**config.mk**
```make
export PLATFORM = ihp-sg13g2
export DESIGN_NAME = div_operand_queue_flat
export DESIGN_NICKNAME = d
export VERILOG_FILES = /design/src/rtl/div_operand_queue_if.sv /design/src/rtl/div_operand_queue.sv /design/src/flat_wrapper.sv
export SDC_FILE = /design/constraint.sdc
export NUM_CORES = 1
export LEC_CHECK = 0
export CORE_MARGIN = 22
export CORE_UTILIZATION = 30
export CTS_CLUSTER_SIZE = 5
export DETAILED_ROUTE_END_ITERATION = 6
export DONT_BUFFER_PORTS = 1
export SLEW_MARGIN = 20
export SYNTH_ARGS = -nofsm -noshare
export SYNTH_HDL_FRONTEND = slang
export SYNTH_SLANG_ARGS = --single-unit
```
**constraint.sdc**
```tcl
create_clock -name clk -period 2.3 [get_ports clk]
set_clock_uncertainty 0.05 [all_clocks]
set_input_delay 0.46 -clock clk [delete_from_list [all_inputs] [get_ports clk]]
set_output_delay 0.46 -clock clk [all_outputs]
set_load 0.05 [all_outputs]
```
**src/rtl/div_operand_queue_if.sv**
```systemverilog
// Handshake bundle for the divider issue queue: operand pairs in, results out.
// The slave modport is the queue's view; master is the upstream/downstream view.
interface div_operand_queue_if #(
    parameter int WIDTH = 8
);
    logic             in_valid;
    logic             in_ready;
    logic [WIDTH-1:0] in_lop;
    logic [WIDTH-1:0] in_rop;
    logic             out_valid;
    logic             out_ready;
    logic [WIDTH-1:0] out_quot;
    logic [WIDTH-1:0] out_mod;
    logic             out_dbz;

    modport master (
        output in_valid, in_lop, in_rop, out_ready,
        input  in_ready, out_valid, out_quot, out_mod, out_dbz
    );

    modport slave (
        input  in_valid, in_lop, in_rop, out_ready,
        output in_ready, out_valid, out_quot, out_mod, out_dbz
    );
endinterface

```
**src/rtl/div_operand_queue.sv**
```systemverilog
// Buffered issue stage in front of the 8-bit combinational divider.
// Operand pairs are queued in a small FIFO; the head pair drives the divider
// and its result is registered into a single output slot. A zero divisor is
// resolved here (quot = all ones, mod = dividend) so the divider's undefined
// output never reaches downstream logic. WIDTH must be 8 to match the divider.
module div_operand_queue #(
    parameter int WIDTH = 8,
    parameter int DEPTH = 4
) (
    input  logic                   clk,
    input  logic                   reset,
    div_operand_queue_if.slave     bus,
    output logic [WIDTH-1:0]       div_lop,
    output logic [WIDTH-1:0]       div_rop,
    input  logic [WIDTH-1:0]       div_quot,
    input  logic [WIDTH-1:0]       div_mod,
    output logic [$clog2(DEPTH):0] count
);
    localparam int AW = $clog2(DEPTH);
    localparam int CW = AW + 1;
    localparam logic [CW-1:0] DEPTH_C = CW'(DEPTH);

    logic [WIDTH-1:0] lop_mem [DEPTH];
    logic [WIDTH-1:0] rop_mem [DEPTH];
    logic [AW-1:0]    wr_ptr;
    logic [AW-1:0]    rd_ptr;
    logic             empty;
    logic             push;
    logic             pop;
    logic [WIDTH-1:0] head_lop;
    logic [WIDTH-1:0] head_rop;

    // in_ready ignores a same-cycle pop so it has no combinational path from out_ready.
    assign empty        = (count == '0);
    assign bus.in_ready = (count < DEPTH_C) && !reset;
    assign push         = bus.in_valid && bus.in_ready;
    assign pop          = !empty && (!bus.out_valid || bus.out_ready);

    assign head_lop = lop_mem[rd_ptr];
    assign head_rop = rop_mem[rd_ptr];
    assign div_lop  = empty ? '0 : head_lop;
    assign div_rop  = empty ? '0 : head_rop;

    // Entry storage; contents need no reset since count gates every read.
    always_ff @(posedge clk) begin
        if (push) begin
            lop_mem[wr_ptr] <= bus.in_lop;
            rop_mem[wr_ptr] <= bus.in_rop;
        end
    end

    // Pointer and occupancy bookkeeping; pointers wrap naturally at DEPTH.
    always_ff @(posedge clk) begin
        if (reset) begin
            wr_ptr <= '0;
            rd_ptr <= '0;
            count  <= '0;
        end else begin
            if (push) wr_ptr <= wr_ptr + 1'b1;
            if (pop)  rd_ptr <= rd_ptr + 1'b1;
            case ({push, pop})
                2'b10:   count <= count + 1'b1;
                2'b01:   count <= count - 1'b1;
                default: count <= count;
            endcase
        end
    end

    // Output slot: capture the head result on pop, release on downstream accept.
    always_ff @(posedge clk) begin
        if (reset) begin
            bus.out_valid <= 1'b0;
            bus.out_quot  <= '0;
            bus.out_mod   <= '0;
            bus.out_dbz   <= 1'b0;
        end else if (pop) begin
            bus.out_valid <= 1'b1;
            if (head_rop != '0) begin
                bus.out_quot <= div_quot;
                bus.out_mod  <= div_mod;
                bus.out_dbz  <= 1'b0;
            end else begin
                bus.out_quot <= '1;
                bus.out_mod  <= head_lop;
                bus.out_dbz  <= 1'b1;
            end
        end else if (bus.out_valid && bus.out_ready) begin
            bus.out_valid <= 1'b0;
        end
    end
endmodule

```
**src/flat_wrapper.sv**
```systemverilog
// flat-port wrapper written by rule: the top's interface ports become plain ports
module div_operand_queue_flat 
#(
    parameter int WIDTH = 8,
    parameter int DEPTH = 4
)
  (clk, reset, div_lop, div_rop, div_quot, div_mod, count, bus_in_valid, bus_in_lop, bus_in_rop, bus_out_ready, bus_in_ready, bus_out_valid, bus_out_quot, bus_out_mod, bus_out_dbz);
  div_operand_queue_if #(.WIDTH(WIDTH)) bus_i ();
  input  logic clk;
  input  logic reset;
  output logic [WIDTH-1:0] div_lop;
  output logic [WIDTH-1:0] div_rop;
  input  logic [WIDTH-1:0] div_quot;
  input  logic [WIDTH-1:0] div_mod;
  output logic [$clog2(DEPTH):0] count;
  input wire logic [$bits(bus_i.in_valid)-1:0] bus_in_valid;
  input wire logic [$bits(bus_i.in_lop)-1:0] bus_in_lop;
  input wire logic [$bits(bus_i.in_rop)-1:0] bus_in_rop;
  input wire logic [$bits(bus_i.out_ready)-1:0] bus_out_ready;
  output wire logic [$bits(bus_i.in_ready)-1:0] bus_in_ready;
  output wire logic [$bits(bus_i.out_valid)-1:0] bus_out_valid;
  output wire logic [$bits(bus_i.out_quot)-1:0] bus_out_quot;
  output wire logic [$bits(bus_i.out_mod)-1:0] bus_out_mod;
  output wire logic [$bits(bus_i.out_dbz)-1:0] bus_out_dbz;
  assign bus_i.in_valid = bus_in_valid;
  assign bus_i.in_lop = bus_in_lop;
  assign bus_i.in_rop = bus_in_rop;
  assign bus_i.out_ready = bus_out_ready;
  assign bus_in_ready = bus_i.in_ready;
  assign bus_out_valid = bus_i.out_valid;
  assign bus_out_quot = bus_i.out_quot;
  assign bus_out_mod = bus_i.out_mod;
  assign bus_out_dbz = bus_i.out_dbz;
  div_operand_queue #(.WIDTH(WIDTH), .DEPTH(DEPTH)) u_core (.clk(clk), .reset(reset), .bus(bus_i), .div_lop(div_lop), .div_rop(div_rop), .div_quot(div_quot), .div_mod(div_mod), .count(count));
endmodule
```
==> impl_metrics.tcl, run 1 <==
set metrics [dict create \
    syn_avg_cell_area_um2 23.9 \
    hold_violations 0 \
    fp.dieW_um 208 \
    ff2ff_setup_slack_ns 0.52 \
    finalNetCount 504 \
    grt_util_metal2_pct 11.5 \
    crit_slowest_cell "dfrbpq_1" \
    globalRouteTotalUtil_pct 4.85 \
    power.density_nw_per_um2 624 \
    drt-pass1-iter-count 4 \
    hpwl_um 12000 \
    vdd_ir_drop_max_mv 5.98 \
    fin_tns_setup_ns 0 \
    numClockSinks 91 \
    crit_family "buffers and inverters" \
    dieArea_um2 43100 \
    routed_via_density 5.98 \
    busiest_layer "Metal2" \
    whs_path_depth 1 \
    worstHoldStart "reset" \
    dr_wl_metal3_um 7110 \
    worst_setup_path_end_kind "primary output" \
    p_int_uw 4410 \
    yosysWarnings 1 \
    use_metal3_pct 8.19 \
    reg2reg_to "u_core.bus.out_mod[2]" \
    synth_cell_types 30 \
    crit_buf_inv 3 \
    timing.final.crit_share_pct 92.2 \
    finalWirelength_um 15100 \
    core-area_um2 26500 \
    p_seq_share_pct 52.2 \
    comb_power_share_pct 21.8 \
    layout_common_cells "dfrbpq_1, tiehi, mux2_1" \
    synthCells 336 \
    min_path_type "input port to flip-flop" \
    path_max_fanout 7 \
    violations "fanout limit" \
    place_congestion 0.516 \
    insertion_delay_ns 0.30 \
    dr_wl_metal4_um 115 \
    setup.worst_path.start_class "flip-flop" \
    cts_resized 0 \
    synthToLayoutAreaGrowth_pct 17.8 \
    outcome "complete, but fails checks" \
    io_pins 74 \
    r2r_cells 6 \
    port_buffers 0 \
    swShare_pct 25.1 \
    hold_buffers 0 \
    cts_tree "done" \
    yosysTopAreaCell "dfrbpq_1" \
    worst_pin_slew_ns 0.478 \
    rows 43 \
    drc 0 \
    cts_max_path_buffers 2 \
    synth_area_leaders "dfrbpq_1, mux2_1, mux4_1" \
    setup-violations-final 0 \
    drv_fanout 1 \
    synth-seq-area-share_pct 55.6 \
    nWellTaps 0 \
    p_sw_uw 1480 \
    cp_cell_sequence "buf_8 > buf_2 > mux4_1 > nor2b_1 > buf_1" \
    numCtsBuffers 17 \
    vias 2817 \
    first_iter_violations 103 \
    cts.clk_slew.worst_paths_ns 0.03 \
    crit_type "flip-flop to primary output" \
    nFillCells 1653 \
    overflow 0 \
    use_metal4_pct 0.0313 \
    cp_slowest_stage_delay_ns 0.39 \
    routedWlPerCell_um 32.1 \
    fin_crit_ns 2.12 \
    synth_area_um2 8020 \
    cp_data_arrival_time_ns 1.61 \
    cts_setup_buffers 0 \
    hold_path_end "u_core.count[2]" \
    power.share.clock_pct 26.0 \
    grt_max_degree 32 \
    synth-seq-cells 91 \
    antenna_found_initial 0 \
    slew_headroom_pct 80.9 \
    grt_pass1_wl_um 22700 \
    power.leakage_uw 1.12 \
    synth_top_area_share_pct 55.6 \
    ant_nets 0 \
    fmax_mhz 472 \
    power_uw 5890 \
    drv_slew 0 \
    drv_cap 0 \
    n_antenna_cell 0 \
    drive_gt1_share_pct 7.43 \
    grt_pass1_vias 3042 \
    htreeDepth 4 \
    die_h_um 208 \
    grt_setup_unrepaired "no" \
    cts-root-buf "buf_8" \
    wl_metal2_um 7910 \
    required_ns 1.79 \
    start_util_pct 30.2 \
]
-- registers in the layout, summed over array words and instances (netlist names), named ones only --
name,cells
u_core.lop_mem,32
u_core.rop_mem,32
u_core.bus.out_mod,8
u_core.bus.out_quot,8
u_core.count,3
u_core.rd_ptr,2
u_core.wr_ptr,2
u_core.bus.out_dbz,1
u_core.bus.out_valid,1
-- worst max-delay path by stage --
| stage | start | end | slack (ns) | depth (start not counted) |
|---|---|---|---|---|
| after floorplan | reset | bus_in_ready | 0.55 | 4 |
| after detailed placement | flip-flop | div_lop[2] | 0.46 | 5 |
| after CTS | flip-flop | div_lop[4] | 0.14 | 5 |
| after global placement | flip-flop | div_lop[2] | 0.48 | 5 |
| final | flip-flop | div_lop[4] | 0.18 | 5 |
| after global routing | u_core.count[2] | div_lop[0] | 0.04 | 5 |
-- worst register-to-register path, delay by kind of cell, from the launching register on --
kind	cells	stage delay, ns
buffers and inverters	2	0.35
and+or+nand+nor	3	0.63
muxes	1	0.25
DFF	1	0.39
-- cell type report --
| class | instances | area (um2) | area share [%] |
|---|---|---|---|
| inverters | 20 | 109 | 1.15 |
| clock buffers | 17 | 749 | 7.93 |
| repair buffers | 46 | 368 | 3.90 |
| tie cells | 91 | 660 | 6.99 |
| multi-input cells | 201 | 3080 | 32.6 |
| flip-flops and latches | 91 | 4460 | 47.2 |
| clock inverters | 5 | 27.2 | 0.288 |
-- layer usage --
| metal | part of all wire [%] | vias to the layer above |
|---|---|---|
| Metal5 | 0 | - |
| Metal4 | 0.76 | 0 |
| Metal3 | 47 | 30 |
| Metal2 | 52 | 1308 |
| Metal1 | - | 1479 |
-- cells in the mapped netlist, drive strengths merged --
master	n
a221oi	8
nand2	2
nand2b	5
nor2	16
buf	23
mux4	16
nor3	11
nand3b	1
inv	20
and3	8
and2	1
xnor2	5
nand3	2
nor2b	18
nor4	6
dfrbpq	91
o21ai	13
tiehi	1
or4	10
a21oi	13
mux2	65
a22oi	1
-- power by group through the flow --
stage	clock [uW]	sequential [uW]	combinational, uW
after detailed placement	0	3100	1290
after CTS	1560	3080	1300
final	1530	3080	1290
after global placement	0	3090	1260
after global routing	1620	3120	1390
after floorplan	0	3020	1160
-- kinds of logic (layout without fill, tap and decap cells) --
kind of cell	after synthesis	count (layout)	synth area share, %
AND/OR/NAND/NOR	80	80	10.6
other	1	91	0.0905
flip-flops	91	91	55.6
AO/OA/AOI/OAI	35	35	4.52
multiplexers	81	81	22.3
XOR/XNOR	5	5	0.905
buffers and inverters	43	88	6.02
-- stage by stage --
step                setup slack (ns)  cell area [um2]  util, %  instances  hold slack, ns
floorplan                      0.552             8680        -        426           0.243
global placement               0.477             8670     32.7        449           0.255
detailed placement             0.462             8670     32.7        449           0.259
CTS                            0.142             9450     35.6        471           0.190
global route                  0.0440             9450     35.6        471           0.180
finish                         0.180             9450     35.6        471           0.172
Power figures use the tool's default switching activity.
==> run 2, diff against run 1 <==
--- a/config.mk
+++ b/config.mk
@@ -10,6 +10,7 @@
 export CTS_CLUSTER_SIZE = 5
 export DETAILED_ROUTE_END_ITERATION = 6
 export DONT_BUFFER_PORTS = 1
+export PLACE_DENSITY = 0.46
 export SLEW_MARGIN = 20
 export SYNTH_ARGS = -nofsm -noshare
 export SYNTH_HDL_FRONTEND = slang
==> constraint.sdc (replaced) <==
create_clock -name clk -period 2 [get_ports clk]
set_clock_uncertainty 0.05 [all_clocks]
set_input_delay 0.4 -clock clk [delete_from_list [all_inputs] [get_ports clk]]
set_output_delay 0.4 -clock clk [all_outputs]
set_load 0.05 [all_outputs]
==> run 2 against run 1 <==
Compared with the run above: the flow still finishes with violations (fanout limit); non-clock buffer count grew 3; sequential power grew 15%; critical path depth is the same.
==> impl_metrics.tcl, run 2 (synthesized netlist as in run 1, its figures left out) <==
set metrics [dict create \
    worst_setup_path_end_kind "primary output" \
    finalWirelength_um 15400 \
    globalRouteTotalUtil_pct 4.96 \
    fin_crit_ns 1.92 \
    vias 2752 \
    fmax_mhz 522 \
    use_metal4_pct 0 \
    io_pins 74 \
    overflow 0 \
    cts_tree "done" \
    grt_pass1_vias 2980 \
    drive_gt1_share_pct 10.3 \
    outcome "complete, but fails checks" \
    layout_common_cells "tiehi, dfrbpq_1, mux2_1" \
    vdd_ir_drop_max_mv 4.34 \
    htreeDepth 4 \
    die_h_um 208 \
    power.leakage_uw 1.11 \
    fin_ws_ns 0.0839 \
    synthToLayoutAreaGrowth_pct 19.9 \
    cts_max_path_buffers 2 \
    path_max_fanout 7 \
    drv_fanout 1 \
    r2r_cells 5 \
    regArea_um2 4460 \
    violations "fanout limit" \
    drt-pass1-iter-count 4 \
    start_util_pct 30.2 \
    first_iter_violations 119 \
    timing.final.crit_share_pct 95.8 \
    cts.clk_slew.worst_paths_ns 0.03 \
    use_metal3_pct 8.63 \
    whs_ns 0.104 \
    worst_pin_slew_ns 0.527 \
    nWellTaps 0 \
    busiest_layer "Metal2" \
    power.density_nw_per_um2 718 \
    routedWlPerCell_um 32.5 \
    multiInputGateArea_um2 3080 \
    grt_util_metal2_pct 11.5 \
    top_regs "u_core.lop_mem: 32 flops, u_core.rop_mem: 32 flops" \
    finalNetCount 507 \
    place_area_um2 8830 \
    drv_cap 0 \
    grt_max_degree 32 \
    required_ns 1.55 \
    crit_type "flip-flop to primary output" \
    nFillCells 1649 \
    grt_setup_unrepaired "no" \
    drv_slew 0 \
    whs_path_depth 1 \
    fin_util_pct 36.3 \
    setup.worst_path.start_class "flip-flop" \
    final_common_cell "tiehi" \
    insertion_delay_ns 0.31 \
    drc 0 \
    routed_via_density 5.81 \
    ant_nets 0 \
    cp_data_arrival_time_ns 1.47 \
    grt_pass1_wl_um 22300 \
    antenna_found_initial 0 \
    hpwl_um 12000 \
    numCtsBuffers 17 \
    dieArea_um2 43100 \
    fp.dieW_um 208 \
    min_path_type "input port to flip-flop" \
    post-place-ws_ns 0.174 \
    core-area_um2 26500 \
    rows 43 \
    slew_headroom_pct 79.0 \
    cts-root-buf "buf_8" \
    hold_violations 0 \
    setup-violations-final 0 \
    design_area_um2 9620 \
    n_antenna_cell 0 \
    fin_tns_setup_ns 0 \
    numClockSinks 91 \
    port_buffers 0 \
    place_congestion 0.515 \
]
## run 2: cell count changes in the layout (fill, tap and decap cells not counted)
cell / delta
buf_8: +7
buf_2: +2
dfrbpq_2: +1
dfrbpq_1: -1
buf_1: -10
buf_4: +4
## run 2: area by class of cell
| cell class | count | share of cell area, % |
|---|---|---|
| multi-input cells | 201 | 32.0 |
| flip-flops and latches | 91 | 46.4 |
| tie cells | 91 | 6.87 |
| clock inverters | 5 | 0.283 |
| repair buffers | 49 | 5.58 |
| inverters | 20 | 1.13 |
| clock buffers | 17 | 7.79 |
## run 2: power by group
part	internal, uW	switching (uW)
registers	3140	387
logic	824	774
clock network	1210	574
## run 2: layer usage
metal   vias to the layer above  part of all wire (%)  wire, um
Metal1                     1482                     -         -
Metal2                     1261                    52      7990
Metal3                        9                    48      7370
Metal4                        0                  0.21        33
Metal5                        -                     0         0
## run 2: final timing paths
kind                             to  slack, ns            startpoint
max                      div_lop[1]       0.08             flip-flop
min            u_core.bus.out_valid       0.10                 reset
max reg2reg  u_core.bus.out_quot[3]       0.32             flip-flop
min reg2reg    u_core.rop_mem[3][6]       0.27  u_core.rop_mem[3][6]
## run 2: what timing repair did
action | CTS | global route
hold buffers | 0 | 0
pin swaps | 0 | 0
setup endpoints to repair | 7 | 3
gates resized for setup | 2 | 1
setup buffers | 0 | 0
## run 2: per-stage QoR
step           cells  power [uW]
5_1_grt          474        7190
6_report         474        6910
2_1_floorplan    426        4800
4_1_cts          474        6980
3_5_place_dp     452        5170
3_3_place_gp     452        5160
## run 2: worst max-delay path, stage by stage, from the launching register on
cell	delay, ns
dfrbpq_2	0.26
buf_4	0.17
buf_4	0.17
mux4_1	0.29
nor2b_1	0.09
buf_1	0.18
